This design was run with modified .lib files in place of the original ASAP7 PDK's. Gate delays, capacitances and power were changed (see the excerpt below), so these are not the results of the original ASAP7. The PDK's .lef, .gds and wire RC files are unchanged.

## config.mk

```make
export PLATFORM = asap7
export DESIGN_NAME = otprom_burner
export DESIGN_NICKNAME = d
export VERILOG_FILES = /design/src/rtl/otprom_burner.sv
export SDC_FILE = /design/constraint.sdc
export NUM_CORES = 1
export LEC_CHECK = 0
export BC_NLDM_LIB_FILES = /design/modified/asap7sc7p5t_AO_RVT_FF_nldm_211120.lib /design/modified/asap7sc7p5t_INVBUF_RVT_FF_nldm_220122.lib /design/modified/asap7sc7p5t_OA_RVT_FF_nldm_211120.lib /design/modified/asap7sc7p5t_SIMPLE_RVT_FF_nldm_211120.lib /design/modified/asap7sc7p5t_SEQ_RVT_FF_nldm_220123.lib
export CAP_MARGIN = 20
export CORE_MARGIN = 1.5
export CORE_UTILIZATION = 40
export CORNER = BC
export DETAILED_ROUTE_END_ITERATION = 8
export DONT_BUFFER_PORTS = 1
export GPL_ROUTABILITY_DRIVEN = 0
export GPL_TIMING_DRIVEN = 1
export SLEW_MARGIN = 20
export SYNTH_ARGS = -nofsm -noshare
export SYNTH_HDL_FRONTEND = slang
export SYNTH_SLANG_ARGS = --single-unit
```

## constraint.sdc

```tcl
# times in ps, capacitances in fF
create_clock -name clk -period 270 [get_ports clk]
set_clock_uncertainty 10 [all_clocks]
set_input_delay 54 -clock clk [delete_from_list [all_inputs] [get_ports clk]]
set_output_delay 54 -clock clk [all_outputs]
set_load 2 [all_outputs]
```

## src/rtl/otprom_burner.sv

```systemverilog
// otprom_burner: burns requested bits of one OTPROM word with a read-modify-write,
// a timed program pulse, a verify read-back and a bounded number of retries.
`ifndef BUS_WIDTH
`define BUS_WIDTH 8
`endif
`ifndef DATA_WIDTH
`define DATA_WIDTH 16
`endif

module otprom_burner #(
  parameter int PULSE_CYCLES = 4,
  parameter int MAX_RETRY    = 2
) (
  input  logic                       clk,
  input  logic                       reset,
  input  logic                       prog_req,
  output logic                       prog_ready,
  input  logic [`BUS_WIDTH-1:0]      prog_addr,
  input  logic [`DATA_WIDTH-1:0]     prog_data,
  input  logic                       prog_lock,
  output logic                       prog_done,
  output logic [1:0]                 prog_status,
  output logic                       busy,
  output logic [`BUS_WIDTH-1:0]      ram_raddr,
  output logic                       ram_ren,
  input  logic [`DATA_WIDTH-1:0]     ram_rdata,
  output logic [`BUS_WIDTH-1:0]      ram_waddr,
  output logic [`DATA_WIDTH-1:0]     ram_wdata,
  output logic [`DATA_WIDTH/8-1:0]   ram_wen
);

  localparam int AW  = `BUS_WIDTH;
  localparam int DW  = `DATA_WIDTH;
  localparam int PW  = (PULSE_CYCLES > 1) ? $clog2(PULSE_CYCLES) : 1;
  localparam int RW  = (MAX_RETRY + 1 > 1) ? $clog2(MAX_RETRY + 1) : 1;
  localparam logic [PW-1:0] PULSE_LAST = PW'(PULSE_CYCLES - 1);
  localparam logic [RW-1:0] RETRY_MAX  = RW'(MAX_RETRY);

  typedef enum logic [2:0] {
    S_IDLE, S_RD, S_CAP, S_WR, S_VRD, S_VCAP, S_DONE
  } state_t;

  state_t          r_state;
  state_t          w_next;
  logic [AW-1:0]   r_addr;
  logic [DW-1:0]   r_data;
  logic [DW-1:0]   r_old;
  logic [PW-1:0]   r_pulse;
  logic [RW-1:0]   r_retry;
  logic [1:0]      r_status;
  logic            w_noop;
  logic            w_verified;

  assign w_noop     = (r_data & ~ram_rdata) == '0;
  assign w_verified = (ram_rdata & r_data) == r_data;

  always_ff @(posedge clk or posedge reset) begin
    if (reset) begin
      r_state  <= S_IDLE;
      r_addr   <= '0;
      r_data   <= '0;
      r_old    <= '0;
      r_pulse  <= '0;
      r_retry  <= '0;
      r_status <= 2'b00;
    end else begin
      r_state <= w_next;
      case (r_state)
        S_IDLE: begin
          if (prog_req) begin
            r_addr  <= prog_addr;
            r_data  <= prog_data;
            r_retry <= '0;
            if (prog_lock) r_status <= 2'b11;
          end
        end
        S_CAP: begin
          r_old   <= ram_rdata;
          r_pulse <= '0;
          if (w_noop) r_status <= 2'b01;
        end
        S_WR: r_pulse <= r_pulse + 1'b1;
        S_VCAP: begin
          if (w_verified) begin
            r_status <= 2'b00;
          end else if (r_retry < RETRY_MAX) begin
            r_retry <= r_retry + 1'b1;
            r_pulse <= '0;
          end else begin
            r_status <= 2'b10;
          end
        end
        default: ;
      endcase
    end
  end

  // RAM strobes depend on state alone so a reset drops the write immediately.
  always_comb begin
    w_next      = r_state;
    prog_ready  = 1'b0;
    busy        = 1'b1;
    prog_done   = 1'b0;
    ram_ren     = 1'b0;
    ram_raddr   = '0;
    ram_wen     = '0;
    ram_waddr   = '0;
    ram_wdata   = '0;
    case (r_state)
      S_IDLE: begin
        prog_ready = 1'b1;
        busy       = 1'b0;
        if (prog_req) w_next = prog_lock ? S_DONE : S_RD;
      end
      S_RD: begin
        ram_ren   = 1'b1;
        ram_raddr = r_addr;
        w_next    = S_CAP;
      end
      S_CAP: w_next = w_noop ? S_DONE : S_WR;
      S_WR: begin
        ram_wen   = '1;
        ram_waddr = r_addr;
        ram_wdata = r_old | r_data;
        if (r_pulse == PULSE_LAST) w_next = S_VRD;
      end
      S_VRD: begin
        ram_ren   = 1'b1;
        ram_raddr = r_addr;
        w_next    = S_VCAP;
      end
      S_VCAP: begin
        if (w_verified)                w_next = S_DONE;
        else if (r_retry < RETRY_MAX)  w_next = S_WR;
        else                           w_next = S_DONE;
      end
      S_DONE: begin
        prog_done = 1'b1;
        w_next    = S_IDLE;
      end
      default: w_next = S_IDLE;
    endcase
  end

  assign prog_status = r_status;

endmodule

```

## asap7_excerpts/config.mk

```make
# From asap7/config.mk (excerpt)
# The design's config.mk overrides what is set with ?=.
export DONT_USE_CELLS          = *x1p*_ASAP7* *xp*_ASAP7*
export DONT_USE_CELLS          += SDF* ICG*
export IO_PLACER_H             ?= M4
export IO_PLACER_V             ?= M5
export PLACE_DENSITY ?= 0.60
export MIN_ROUTING_LAYER       ?= M2
export MIN_CLK_ROUTING_LAYER   ?= M4
export MAX_ROUTING_LAYER       ?= M7
```

## asap7_excerpts/tech.lef

```lef
# From asap7/lef/asap7_tech_1x_201209.lef (excerpt)
LAYER M2
  TYPE ROUTING ;
  DIRECTION HORIZONTAL ;
  WIDTH 0.018 ;
  PITCH 0.045 0.036 ;
END M2
LAYER M3
  TYPE ROUTING ;
  DIRECTION VERTICAL ;
  PITCH 0.036 ;
  WIDTH 0.018 ;
END M3
LAYER M4
  TYPE ROUTING ;
  DIRECTION HORIZONTAL ;
  PITCH 0.048 ;
  WIDTH 0.024 ;
END M4
LAYER M5
  TYPE ROUTING ;
  DIRECTION VERTICAL ;
  PITCH 0.048 ;
  WIDTH 0.024 ;
END M5
LAYER M6
  TYPE ROUTING ;
  DIRECTION HORIZONTAL ;
  PITCH 0.064 ;
  WIDTH 0.032 ;
END M6
LAYER M7
  TYPE ROUTING ;
  DIRECTION VERTICAL ;
  PITCH 0.064 ;
  WIDTH 0.032 ;
  TYPE ROUTING ;
  DIRECTION VERTICAL ;
END M7
# From asap7/lef/asap7sc7p5t_28_R_1x_220121a.lef (excerpt)
SITE asap7sc7p5t
  CLASS CORE ;
  SIZE 0.054 BY 0.270 ;
END asap7sc7p5t
```

## asap7_excerpts/setRC.tcl

```tcl
# From asap7/setRC.tcl (excerpt)
# Resistance in kohm and capacitance in fF, per um of wire. Final timing uses extracted values instead.
set_layer_rc -layer M2 -resistance 4.62311E-02 -capacitance 1.84542E-01
set_layer_rc -layer M3 -resistance 3.63251E-02 -capacitance 1.53955E-01
set_layer_rc -layer M4 -resistance 2.03083E-02 -capacitance 1.89434E-01
set_layer_rc -layer M5 -resistance 1.93005E-02 -capacitance 1.71593E-01
set_layer_rc -layer M6 -resistance 1.18619E-02 -capacitance 1.76146E-01
set_layer_rc -layer M7 -resistance 1.25311E-02 -capacitance 1.47030E-01
set_wire_rc -signal -resistance 3.23151E-02 -capacitance 1.73323E-01
set_wire_rc -clock -resistance 5.13971E-02 -capacitance 1.44549E-01
```

## asap7_excerpts/modified/cells.lib

```liberty
/* modified .lib: these are not the original PDK's values */
/* Excerpt of the modified library that the flow read. It holds, for a selection of cell families,
   the type with the most total area after synthesis (run 1). Some cells of the worst setup path
   after synthesis (run 1) are included. Some of that path's arcs have their delay table, with only
   the index points near the path's slews and loads. Of an arc's conditions, only those that set its
   delay on the path are kept. The other tables are samples, cut to their first index points. Units
   and nominal conditions, the same in each file, are given once. Other cells, attributes and tables
   are omitted. */
/* /design/modified/asap7sc7p5t_AO_RVT_FF_nldm_211120.lib (modified) */
library (asap7sc7p5t_AO_RVT_FF_nldm_211120) {
  delay_model : table_lookup;
  capacitive_load_unit (1,ff);
  leakage_power_unit : "1pW";
  time_unit : "1ps";
  voltage_unit : "1V";
  input_threshold_pct_fall : 50;
  input_threshold_pct_rise : 50;
  nom_voltage : 0.77;
  output_threshold_pct_fall : 50;
  output_threshold_pct_rise : 50;
  slew_lower_threshold_pct_fall : 10;
  slew_lower_threshold_pct_rise : 10;
  slew_upper_threshold_pct_fall : 90;
  slew_upper_threshold_pct_rise : 90;
  lu_table_template (delay_template_7x7_x1) {
    variable_1 : input_net_transition;
    variable_2 : total_output_net_capacitance;
  }
  cell (AOI21x1_ASAP7_75t_R) {
    area : 0.11664;
    leakage_power () {
      value : 173.704;
    }
    pin (Y) {
      direction : output;
      function : "(!A1 * !B) + (!A2 * !B)";
      max_capacitance : 23.04;
      timing () {
        related_pin : "B";
        timing_sense : negative_unate;
        timing_type : combinational;
        when : "(A1 * !A2)";
        cell_rise (delay_template_7x7_x1) {
          index_1 ("20, 40, 80");
          index_2 ("1.44, 2.88");
          values ( \
            "14.5474, 18.7759", \
            "18.7119, 24.2511", \
            "24.1788, 31.409" \
          );
        }
      }
    }
    pin (A1) {
      direction : input;
      capacitance : 1.09102;
      rise_capacitance : 1.07649;
      fall_capacitance : 1.09102;
    }
    pin (A2) {
      direction : input;
      capacitance : 0.958998;
      rise_capacitance : 0.958179;
      fall_capacitance : 0.958998;
    }
    pin (B) {
      direction : input;
      capacitance : 1.09263;
      rise_capacitance : 1.09263;
      fall_capacitance : 1.09043;
    }
  }
}
/* /design/modified/asap7sc7p5t_INVBUF_RVT_FF_nldm_220122.lib (modified) */
library (asap7sc7p5t_INVBUF_RVT_FF_nldm_211120) {
  lu_table_template (delay_template_7x7_x1) {
    variable_1 : input_net_transition;
    variable_2 : total_output_net_capacitance;
  }
  cell (BUFx2_ASAP7_75t_R) {
    area : 0.0729;
    leakage_power () {
      value : 124.379;
    }
    pin (Y) {
      direction : output;
      function : "A";
      max_capacitance : 92.16;
      timing () {
        related_pin : "A";
        timing_sense : positive_unate;
        timing_type : combinational;
        cell_fall (delay_template_7x7_x1) {
          index_1 ("5, 10, 20, 40");
          index_2 ("5.76, 11.52, 23.04");
          values ( \
            "19.0326, 25.8357, 39.0253", \
            "20.6107, 27.4118, 40.6159", \
            "23.6849, 30.4447, 43.6416", \
            "28.5978, 35.4463, 48.66" \
          );
        }
      }
    }
    pin (A) {
      direction : input;
      capacitance : 0.536649;
      rise_capacitance : 0.536649;
      fall_capacitance : 0.536337;
    }
  }
  cell (BUFx3_ASAP7_75t_R) {
    area : 0.08748;
    pin (Y) {
      direction : output;
      function : "A";
      max_capacitance : 92.16;
      timing () {
        related_pin : "A";
        timing_sense : positive_unate;
        timing_type : combinational;
        cell_fall (delay_template_7x7_x1) {
          index_1 ("5, 10");
          index_2 ("2.88, 5.76");
          values ( \
            "13.51, 16.1721", \
            "15.0928, 17.7482" \
          );
        }
      }
    }
    pin (A) {
      direction : input;
      capacitance : 0.644967;
      rise_capacitance : 0.64483;
      fall_capacitance : 0.644967;
    }
  }
  cell (INVx1_ASAP7_75t_R) {
    area : 0.04374;
    leakage_power () {
      value : 44.6842;
    }
    pin (Y) {
      direction : output;
      function : "!A";
      max_capacitance : 46.08;
      timing () {
        related_pin : "A";
        timing_sense : negative_unate;
        timing_type : combinational;
        cell_fall (delay_template_7x7_x1) {
          index_1 ("40, 80");
          index_2 ("2.88, 5.76");
          values ( \
            "17.5726, 25.6149", \
            "22.5797, 33.4893" \
          );
        }
      }
    }
    pin (A) {
      direction : input;
      capacitance : 0.471764;
      rise_capacitance : 0.471738;
      fall_capacitance : 0.471764;
    }
  }
}
/* /design/modified/asap7sc7p5t_OA_RVT_FF_nldm_211120.lib (modified) */
library (asap7sc7p5t_OA_RVT_FF_nldm_211120) {
  lu_table_template (delay_template_7x7_x1) {
    variable_1 : input_net_transition;
    variable_2 : total_output_net_capacitance;
  }
  power_lut_template (power_template_7x7_x1) {
    variable_1 : input_transition_time;
    variable_2 : total_output_net_capacitance;
  }
  cell (OA21x2_ASAP7_75t_R) {
    area : 0.10206;
    leakage_power () {
      value : 227.315;
    }
    pin (Y) {
      direction : output;
      function : "(A1 * B) + (A2 * B)";
      max_capacitance : 92.16;
      timing () {
        related_pin : "A1";
        timing_sense : positive_unate;
        timing_type : combinational;
        cell_rise (delay_template_7x7_x1) {
          index_1 ("5, 10, 20");
          index_2 ("1.44, 2.88");
          values ( \
            "14.6755, 17.05", \
            "16.0468, 18.4218", \
            "18.6759, 21.0265" \
          );
        }
      }
      internal_power () {
        related_pin : "B";
        when : "(!A1 * A2)";
        rise_power (power_template_7x7_x1) {
          index_1 ("5, 10");
          index_2 ("1.44, 2.88");
          values ( \
            "0.192357, 0.201259", \
            "0.18713, 0.195441" \
          );
        }
      }
    }
    pin (A1) {
      direction : input;
      capacitance : 0.420483;
      rise_capacitance : 0.414882;
      fall_capacitance : 0.420483;
    }
    pin (A2) {
      direction : input;
      capacitance : 0.440973;
      rise_capacitance : 0.440973;
      fall_capacitance : 0.440926;
    }
    pin (B) {
      direction : input;
      capacitance : 0.432698;
      rise_capacitance : 0.432698;
      fall_capacitance : 0.427891;
    }
  }
}
/* /design/modified/asap7sc7p5t_SIMPLE_RVT_FF_nldm_211120.lib (modified) */
library (asap7sc7p5t_SIMPLE_RVT_FF_nldm_250407) {
  lu_table_template (delay_template_7x7) {
    variable_1 : input_net_transition;
    variable_2 : total_output_net_capacitance;
  }
  power_lut_template (power_template_7x7) {
    variable_1 : input_transition_time;
    variable_2 : total_output_net_capacitance;
  }
  cell (AND2x2_ASAP7_75t_R) {
    area : 0.08748;
    cell_leakage_power : 185.521;
    leakage_power () {
      value : 185.521;
    }
    pin (Y) {
      direction : output;
      function : "(A * B)";
      max_capacitance : 92.16;
      timing () {
        related_pin : "A";
        timing_sense : positive_unate;
        timing_type : combinational;
        cell_rise (delay_template_7x7) {
          index_1 ("5, 10, 20");
          index_2 ("1.44, 2.88, 5.76");
          values ( \
            "15.2462, 17.8568, 22.3601", \
            "16.2638, 18.8719, 23.3693", \
            "18.08, 20.7019, 25.2126" \
          );
        }
      }
    }
    pin (A) {
      direction : input;
      capacitance : 0.463732;
      rise_capacitance : 0.463732;
      fall_capacitance : 0.454474;
    }
    pin (B) {
      direction : input;
      capacitance : 0.473149;
      rise_capacitance : 0.472434;
      fall_capacitance : 0.473149;
    }
  }
  cell (NAND2x1_ASAP7_75t_R) {
    area : 0.08748;
    cell_leakage_power : 105.153;
    leakage_power () {
      value : 105.153;
    }
    pin (Y) {
      direction : output;
      function : "(!A) + (!B)";
      max_capacitance : 46.08;
      timing () {
        related_pin : "A";
        timing_sense : negative_unate;
        timing_type : combinational;
        cell_rise (delay_template_7x7) {
          index_1 ("5, 10");
          index_2 ("0.72, 1.44");
          values ( \
            "10.159, 12.7819", \
            "12.3061, 14.9447" \
          );
        }
      }
      internal_power () {
        related_pin : "B";
        rise_power (power_template_7x7) {
          index_1 ("5, 10, 20");
          index_2 ("0.72, 1.44");
          values ( \
            "0.297841, 0.325636", \
            "0.271648, 0.295764", \
            "0.262389, 0.276815" \
          );
        }
      }
    }
    pin (A) {
      direction : input;
      capacitance : 0.949502;
      rise_capacitance : 0.949502;
      fall_capacitance : 0.919873;
    }
    pin (B) {
      direction : input;
      capacitance : 0.950884;
      rise_capacitance : 0.949467;
      fall_capacitance : 0.950884;
    }
  }
  cell (NOR2x1_ASAP7_75t_R) {
    area : 0.08748;
    cell_leakage_power : 49.5427;
    leakage_power () {
      value : 49.5427;
    }
    pin (Y) {
      direction : output;
      function : "(!A * !B)";
      max_capacitance : 46.08;
      timing () {
        related_pin : "A";
        timing_sense : negative_unate;
        timing_type : combinational;
        cell_rise (delay_template_7x7) {
          index_1 ("5, 10, 20");
          index_2 ("0.72, 1.44");
          values ( \
            "8.30596, 10.6185", \
            "9.79789, 12.1842", \
            "11.72, 14.5651" \
          );
        }
      }
    }
    pin (A) {
      direction : input;
      capacitance : 0.806186;
      rise_capacitance : 0.779035;
      fall_capacitance : 0.806186;
    }
    pin (B) {
      direction : input;
      capacitance : 0.817101;
      rise_capacitance : 0.817101;
      fall_capacitance : 0.81565;
    }
  }
  cell (OR3x1_ASAP7_75t_R) {
    area : 0.08748;
    cell_leakage_power : 82.9996;
    leakage_power () {
      value : 82.9996;
    }
    pin (Y) {
      direction : output;
      function : "(A) + (B) + (C)";
      max_capacitance : 46.08;
      timing () {
        related_pin : "A";
        timing_sense : positive_unate;
        timing_type : combinational;
        cell_fall (delay_template_7x7) {
          index_1 ("20, 40");
          index_2 ("0.72, 1.44");
          values ( \
            "19.2087, 21.4296", \
            "23.0839, 25.3801" \
          );
        }
      }
    }
    pin (A) {
      direction : input;
      capacitance : 0.653695;
      rise_capacitance : 0.653695;
      fall_capacitance : 0.652467;
    }
    pin (B) {
      direction : input;
      capacitance : 0.613187;
      rise_capacitance : 0.60146;
      fall_capacitance : 0.613187;
    }
    pin (C) {
      direction : input;
      capacitance : 0.646268;
      rise_capacitance : 0.633163;
      fall_capacitance : 0.646268;
    }
  }
  cell (TIEHIx1_ASAP7_75t_R) {
    area : 0.04374;
    cell_leakage_power : 1.53078;
    leakage_power () {
      value : 1.53078;
    }
    pin (H) {
      direction : output;
      function : "1";
    }
  }
  cell (XOR2x2_ASAP7_75t_R) {
    area : 0.16038;
    cell_leakage_power : 310.708;
    leakage_power () {
      value : 310.708;
    }
    pin (Y) {
      direction : output;
      function : "(A * !B) + (!A * B)";
      max_capacitance : 92.16;
      timing () {
        related_pin : "A";
        timing_sense : non_unate;
        timing_type : combinational;
        cell_rise (delay_template_7x7) {
          index_1 ("5, 10");
          index_2 ("1.44, 2.88");
          values ( \
            "20.8891, 23.227", \
            "22.216, 24.5576" \
          );
        }
      }
    }
    pin (A) {
      direction : input;
      capacitance : 0.667203;
      rise_capacitance : 0.615542;
      fall_capacitance : 0.667203;
    }
    pin (B) {
      direction : input;
      capacitance : 0.724766;
      rise_capacitance : 0.724766;
      fall_capacitance : 0.720384;
    }
  }
}
/* /design/modified/asap7sc7p5t_SEQ_RVT_FF_nldm_220123.lib (modified) */
library (asap7sc7p5t_SEQ_RVT_FF_nldm_220123) {
  lu_table_template (delay_template_7x7) {
    variable_1 : input_net_transition;
    variable_2 : total_output_net_capacitance;
  }
  power_lut_template (passive_power_template_7x1) {
    variable_1 : input_transition_time;
  }
  cell (DFFASRHQNx1_ASAP7_75t_R) {
    area : 0.37908;
    leakage_power () {
      value : 276.473;
    }
    pin (QN) {
      direction : output;
      function : "IQN";
      max_capacitance : 46.08;
      timing () {
        related_pin : "CLK";
        timing_sense : non_unate;
        timing_type : rising_edge;
        cell_rise (delay_template_7x7) {
          index_1 ("5, 10");
          index_2 ("1.44, 2.88, 5.76, 11.52");
          values ( \
            "50.19, 57.4187, 69.4194, 89.8335", \
            "52.0812, 59.3134, 71.3117, 91.7717" \
          );
        }
      }
    }
    pin (CLK) {
      direction : input;
      capacitance : 0.342143;
      rise_capacitance : 0.342143;
      fall_capacitance : 0.342011;
      internal_power () {
        when : "(!D * !RESETN * !SETN * !QN)";
        rise_power (passive_power_template_7x1) {
          index_1 ("5, 10, 20");
          values ( \
            "0.37464, 0.369219, 0.363969" \
          );
        }
      }
    }
    pin (D) {
      direction : input;
      capacitance : 0.423932;
      rise_capacitance : 0.423932;
      fall_capacitance : 0.421947;
    }
    pin (RESETN) {
      direction : input;
      capacitance : 0.545978;
      rise_capacitance : 0.545978;
      fall_capacitance : 0.544206;
    }
    pin (SETN) {
      direction : input;
      capacitance : 0.791833;
      rise_capacitance : 0.790235;
      fall_capacitance : 0.791833;
    }
    ff (IQN,IQNN) {
      clear : "!SETN";
      clocked_on : "CLK";
      next_state : "!D";
      preset : "!RESETN";
    }
  }
}
```

Results with the modified .lib:
## Cells and area after synthesis (run 1), for the excerpt's cell types

Cells by type:

| cell | number | area (sq um) |
|---|---|---|
| DFFASRHQNx1 | 49 | 18.575 |
| OA21x2 | 43 | 4.389 |
| NAND2x1 | 46 | 4.024 |
| BUFx2 | 50 | 3.645 |
| AOI21x1 | 18 | 2.100 |
| NOR2x1 | 18 | 1.575 |
| INVx1 | 10 | 0.437 |
| AND2x2 | 4 | 0.350 |
| BUFx3 | 4 | 0.350 |
| OR3x1 | 4 | 0.350 |
| XOR2x2 | 1 | 0.160 |
| TIEHIx1 | 1 | 0.044 |
| types not in the excerpt (16) | 43 | 5.059 |
| all cells | 291 | 41.057 |

## Slew, load and delay along the worst setup path after synthesis (run 1)

Ideal clock, no wire load.

| start of the path | value |
|---|---|
| kind | reg-to-output |
| clock arrival at the launching flip-flop | 0.0 ps |

Arcs:

| cell | timing arc | edges | input transition (ps) | load capacitance (fF) | arc delay (ps) |
|---|---|---|---|---|---|
| DFFASRHQNx1 | CLK to QN | rise to rise | 0.0 | 3.95 | 60.0 |
| INVx1 | A to Y | rise to fall | 41.6 | 4.51 | 22.4 |
| OR3x1 | A to Y | fall to fall | 28.6 | 0.64 | 20.6 |
| BUFx3 | A to Y | fall to fall | 7.5 | 5.69 | 16.9 |
| BUFx2 | A to Y | fall to fall | 12.4 | 10.90 | 27.4 |
| AOI21x1 | B to Y | fall to rise | 29.1 | 2.00 | 18.3 |

| at the end point | value |
|---|---|
| arrival | 165.6 ps |
| required time | 206.0 ps |
| path slack | 40.4 ps |

Results with the modified .lib:
==> results of run 1 <==
-- sequential cells by signal, indices dropped and copies added, names as in the netlist --
signal,cells
r_data,16
r_old,16
r_addr,8
r_state,3
prog_status,2
r_pulse,2
r_retry,2
-- cells by family (layout without fill, tap and decap cells) --
group | count (synthesis) | count (layout) | synth area share (%)
buffers and inverters | 71 | 74 | 12.7
DFF | 49 | 49 | 45.2
other | 1 | 49 | 0.107
AOI/OAI and AO/OA | 87 | 87 | 23.5
xor gates and xnor gates | 1 | 1 | 0.391
and+or+nand+nor | 82 | 82 | 18.0
-- repair_timing --
action / CTS / global route
setup buffers: 4 / 0
pin swaps: 0 / 0
setup endpoints to repair: 30 / 11
endpoints found under the hold margin: 40 / 0
gates resized for setup: 1 / 1
hold buffers: 40 / 0
-- placed cells by master, fill, tap and decap left out --
master       Yosys  layout
NAND2x2          2       3
INVx4            0       1
AND2x2           4       4
BUFx3            4      10
OR2x6            1       1
TIEHIx1          1      49
INVx2            0       1
AND3x1           4       4
AO32x1           2       2
XOR2x2           1       1
INVx1           10       9
BUFx2           50      45
NAND2x1         46      45
BUFx16f          0       1
OA21x2          43      43
BUFx4f           2       1
AOI21x1         18      18
AO21x2           1       1
INVx6            1       1
DFFASRHQNx1     49      49
OAI21x1          5       5
OA211x2          3       3
OR3x1            4       4
NOR2x1          18      18
OR2x2            1       1
AO21x1           5       5
OA22x2           8       8
INVx3            2       2
AOI22x1          2       2
AND4x1           2       2
BUFx6f           2       3
-- where the power goes --
part | leakage, nW | internal [mW] | switching (mW)
Combinational | 24.5 | 0.358 | 0.351
Sequential | 8.70 | 0.521 | 0.118
Clock | 0.991 | 0.0627 | 0.0735
-- layout make-up --
cell class              instances  area (um^2)
fillers                       530         54.9
flip-flops and latches         49         18.6
multi-input cells             170         17.3
repair buffers                 53         4.23
well taps                      74         2.16
tie cells                      49         2.14
clock buffers                   7        0.802
inverters                      13        0.714
clock inverters                 1       0.0875
-- per-layer routing --
layer	wire (um)	GRT usage, %
M2	341	13.1
M3	369	10.4
M4	74	2.50
M5	51	2.59
M6	0	0
M7	0	0
-- worst paths after layout --
check | from | endpoint | slack, ps
min in group clk | prog_data[12] | r_data[12] | 10
max | r_state[0] | ram_wdata[0] | 10
max reg2reg | r_state[0] | r_old[13] | 43
min | reset | r_state[0] | 2
max in group asynchronous | reset | r_data[0] | 216
min reg2reg | r_pulse[1] | r_pulse[1] | 38
==> metrics.cfg, run 1 <==
[outcome]
status = completed

[floorplan]
fp.dieW_um = 13.1
initial_core_util_pct = 40.7
core_um2 = 101
fp.dieH_um = 13.1
io_pins = 84
num_rows = 37
design.die.area_um2 = 172

[timing]
drv_slew = 0
rsz0062_at_grt = false
finalCritPeriodShare_pct = 96.3
worst_slew_margin_rel_pct = 69.5
hold_viol_final = 0
holdWs_ps = 1.81
setup_ws_ps = 9.91
setup_viol = 0
post-route-min-period_ps = 260
worst_slew_pin_slew_ps = 97.7
max_freq_mhz = 3840
fin_setup_tns_ps = 0

[drt]
drc = 0
vias_per_cell = 6.25
drtIter0Drc = 63
routed_wl_um = 836
first_pass_iters = 3
vias = 2600
drtAntennaViolNets = 0
wl_per_cell_um = 2.01

[setup_path]
crit_required_ps = 206
crit_type = reg2out
cp_top_family = flip-flops
crit_cells = 3
slowest_delay_ps = 70
cp.arrival_ps = 196
worstPathCellList = OR3x1 -> BUFx6f -> AOI21x1
cp-start-kind = flop
crit_slowest_cell = DFFASRHQNx1
path_buf_inv = 1
rr_worst_depth = 6
end_kind = output pin
crit_fanout = 22

[placement]
dp.cells = 364
postPlaceCellArea_um2 = 41.8
portBuffers = 0
dpl.hpwl_um = 605
pre_cts_ws_ps = 38.6

[power]
ir_drop_uv = 7400
p_total_mw = 1.48
p_leak_nw = 34.2
powerDensity_mw_per_mm2 = 32300

[clock_tree]
cts_buffers = 5
clk_latency_ps = 40
clkTransAtPathRegs_ps = 26
root_buffer = BUFx2
cts_tree = built
htreeDepth = 2
clock_path_buffers = 2
clock_sinks = 49

[yosys]
syn_inst = 291
synth_cell_types = 28
syn_avg_cell_area_um2 = 0.141
netlist_area_um2 = 41.1
synth_common_cells = BUFx2 (50), DFFASRHQNx1 (49), NAND2x1 (46), OA21x2 (43)
yosysWarningCount = 1
synth_top_cell_by_area = DFFASRHQNx1
synth.ff_latch_count = 49
async_flop_share_pct = 100
synth_area_leaders = DFFASRHQNx1 (45%), OA21x2 (11%), NAND2x1 (9.8%), BUFx2 (8.9%), AOI21x1 (5.1%)
post-synth-top-count-cell = BUFx2
ys_seq_area_share_pct = 45.2
synth-main-ff-cell = DFFASRHQNx1
synth_top_cell_area_share_pct = 45.2

[global_routing]
grt_pass1_vias = 2487
gr-total-overflow = 0
grt_first_pass_wirelength_um = 1300
grt_max_degree = 50
track_usage_pct = 5.79

[layout]
nets = 385
area_growth_pct = 12.0
drive_above_1_share_pct = 38.0
fin_util_pct = 45.6
finalNonFillerCells = 416
postLayoutCellArea_um2 = 46.0
antenna_cells = 0

[flow_run]
maxCapViolations = 0

[worst_hold_path]
hp-class = in2async

Power figures use the tool's default switching activity.
==> run 2, diff against run 1 <==
--- a/config.mk
+++ b/config.mk
@@ -7,6 +7,7 @@
 export LEC_CHECK = 0
 export BC_NLDM_LIB_FILES = /design/modified/asap7sc7p5t_AO_RVT_FF_nldm_211120.lib /design/modified/asap7sc7p5t_INVBUF_RVT_FF_nldm_220122.lib /design/modified/asap7sc7p5t_OA_RVT_FF_nldm_211120.lib /design/modified/asap7sc7p5t_SIMPLE_RVT_FF_nldm_211120.lib /design/modified/asap7sc7p5t_SEQ_RVT_FF_nldm_220123.lib
 export CAP_MARGIN = 20
+export CORE_ASPECT_RATIO = 0.8
 export CORE_MARGIN = 1.5
 export CORE_UTILIZATION = 40
 export CORNER = BC
Results with the modified .lib:
==> metrics.cfg, run 2 (same netlist as run 1, synthesis figures left out) <==
[floorplan]
design.die.area_um2 = 173  ; +0.23%
io_pins = 84  ; unchanged
num_rows = 33  ; -11%
initial_core_util_pct = 40.8  ; +0.13 points
fp.dieH_um = 12.1  ; -8.1%
core_um2 = 101  ; -0.32%
fp.dieW_um = 14.3  ; +9.1%

[drt]
m3_length_um = 357  ; -3.3%
wl_m2_um = 329  ; -3.5%
wl_per_cell_um = 2.03  ; +0.86%
vias = 2677  ; +3.0%
drtIter0Drc = 55  ; -13%
first_pass_iters = 3  ; unchanged
dr_wl_m4_um = 88  ; +19%
routed_wl_um = 829  ; -0.84%
drtAntennaViolNets = 0  ; unchanged
drc = 0  ; unchanged
vias_per_cell = 6.55  ; +4.7%

[placement]
dpl.hpwl_um = 598  ; -1.2%
portBuffers = 0  ; unchanged
postPlaceCellArea_um2 = 41.5  ; -0.56%

[outcome]
status = completed

[clock_tree]
clkTransAtPathRegs_ps = 16  ; -10 ps
clock_sinks = 49  ; unchanged
htreeDepth = 2  ; unchanged
cts_buffers = 5  ; unchanged
cts_tree = built
clk_latency_ps = 40  ; about the same
root_buffer = BUFx4
clock_path_buffers = 2  ; unchanged

[timing]
setup_viol = 0  ; unchanged
drv_slew = 0  ; unchanged
max_freq_mhz = 3920  ; +2.0%
holdWs_ps = 4.97  ; +3.16 ps
finalCritPeriodShare_pct = 94.5  ; -1.9 points
post-route-min-period_ps = 255  ; -5.03 ps
hold_viol_final = 0  ; unchanged
fin_setup_tns_ps = 0  ; unchanged
rsz0062_at_grt = false
worst_slew_pin_slew_ps = 99.5  ; +1.76 ps
worst_slew_margin_rel_pct = 68.9  ; -0.55 points

[global_routing]
track_usage_pct = 5.80  ; about the same
grt_first_pass_wirelength_um = 1300  ; -0.23%
grt_max_degree = 50  ; unchanged
gr-total-overflow = 0  ; unchanged
grt_pass1_vias = 2415  ; -2.9%

[power]
p_leak_nw = 34.0  ; -0.53%
ir_drop_uv = 9590  ; +30%
powerDensity_mw_per_mm2 = 32300  ; about the same

[setup_path]
end_kind = output pin
crit_fanout = 14  ; -36%
rr_worst_depth = 6  ; unchanged
cp-start-kind = flop
worstPathCellList = INVx1 -> OR3x1 -> BUFx3 -> AOI21x1
cp.arrival_ps = 191  ; -5 ps
slowest_delay_ps = 54  ; -16 ps
cp_top_family = flip-flops
crit_required_ps = 206  ; about the same
crit_cells = 4  ; +1
crit_type = reg2out
path_buf_inv = 2  ; +1
crit_slowest_cell = DFFASRHQNx1

[layout]
antenna_cells = 0  ; unchanged
nets = 387  ; +0.52%
postLayoutCellArea_um2 = 45.7  ; -0.57%
fin_util_pct = 45.5  ; -0.12 points
drive_above_1_share_pct = 37.9  ; -0.11 points
reg.largest.list = r_data (16), r_old (16), r_addr (8)
area_growth_pct = 11.4
final_cell_mix = DFFASRHQNx1 (49), TIEHIx1 (49), NAND2x1 (45)

[flow_run]
maxCapViolations = 0  ; unchanged

[worst_hold_path]
hp-class = in2async

## run 2: power breakdown
group | internal [mW] | leakage, nW | total (mW) | switching [mW]
registers | 0.522 | 8.70 | 0.638 | 0.116
logic | 0.367 | 24.6 | 0.720 | 0.353
clock network | 0.0500 | 0.736 | 0.118 | 0.0682
total | 0.939 | 34.0 | 1.48 | 0.537
## run 2: per-stage QoR
step                worst slack, ps  std cells  power [mW]
global placement               39.8        356        1.33
floorplan                      40.4        339        1.40
detailed placement             36.6        356        1.34
global route                   6.86        409        1.53
finish                         14.9        409        1.48
CTS                            4.17        403        1.48
## run 2: repair_timing
action                                 CTS  global route
hold buffers                            37             3
gates cloned                             0             0
resized for setup                        1             0
setup endpoints to repair               26            16
endpoints found under the hold margin   37             3
setup buffers                            3             3
## run 2: worst paths after layout
| path | from | endpoint | slack (ps) |
|---|---|---|---|
| max reg2reg | r_state[0] | r_old[11] | 43 |
| min reg2reg | r_pulse[1] | r_pulse[1] | 36 |
| max | r_state[2] | ram_wdata[11] | 15 |
| min in group clk | prog_data[2] | r_data[2] | 11 |
| max in group asynchronous | reset | r_old[0] | 214 |
| min | reset | r_addr[5] | 5 |
## run 2: routing by layer
metal	track usage, %	part of all wire, %
M2	13.3	40
M3	10.2	43
M7	0	0
M4	2.64	11
M6	0	0
M5	2.52	6.4
## run 2: layout make-up
cell class / instances / area (um^2)
Tap cell: 66 / 1.92
Clock inverter: 1 / 0.0729
Multi-Input combinational cell: 170 / 17.3
Tie cell: 49 / 2.14
Fill cell: 523 / 54.8
Sequential cell: 49 / 18.6
Inverter: 13 / 0.700
Clock buffer: 6 / 0.627
Timing Repair Buffer: 55 / 4.40
## run 2: worst reg2reg max path: cells and delay by family (launching register included)
family / cells / stage delay [ps]
buf+inv: 3 / 63
simple gates: 2 / 63
flops: 1 / 62
compound gates: 1 / 16
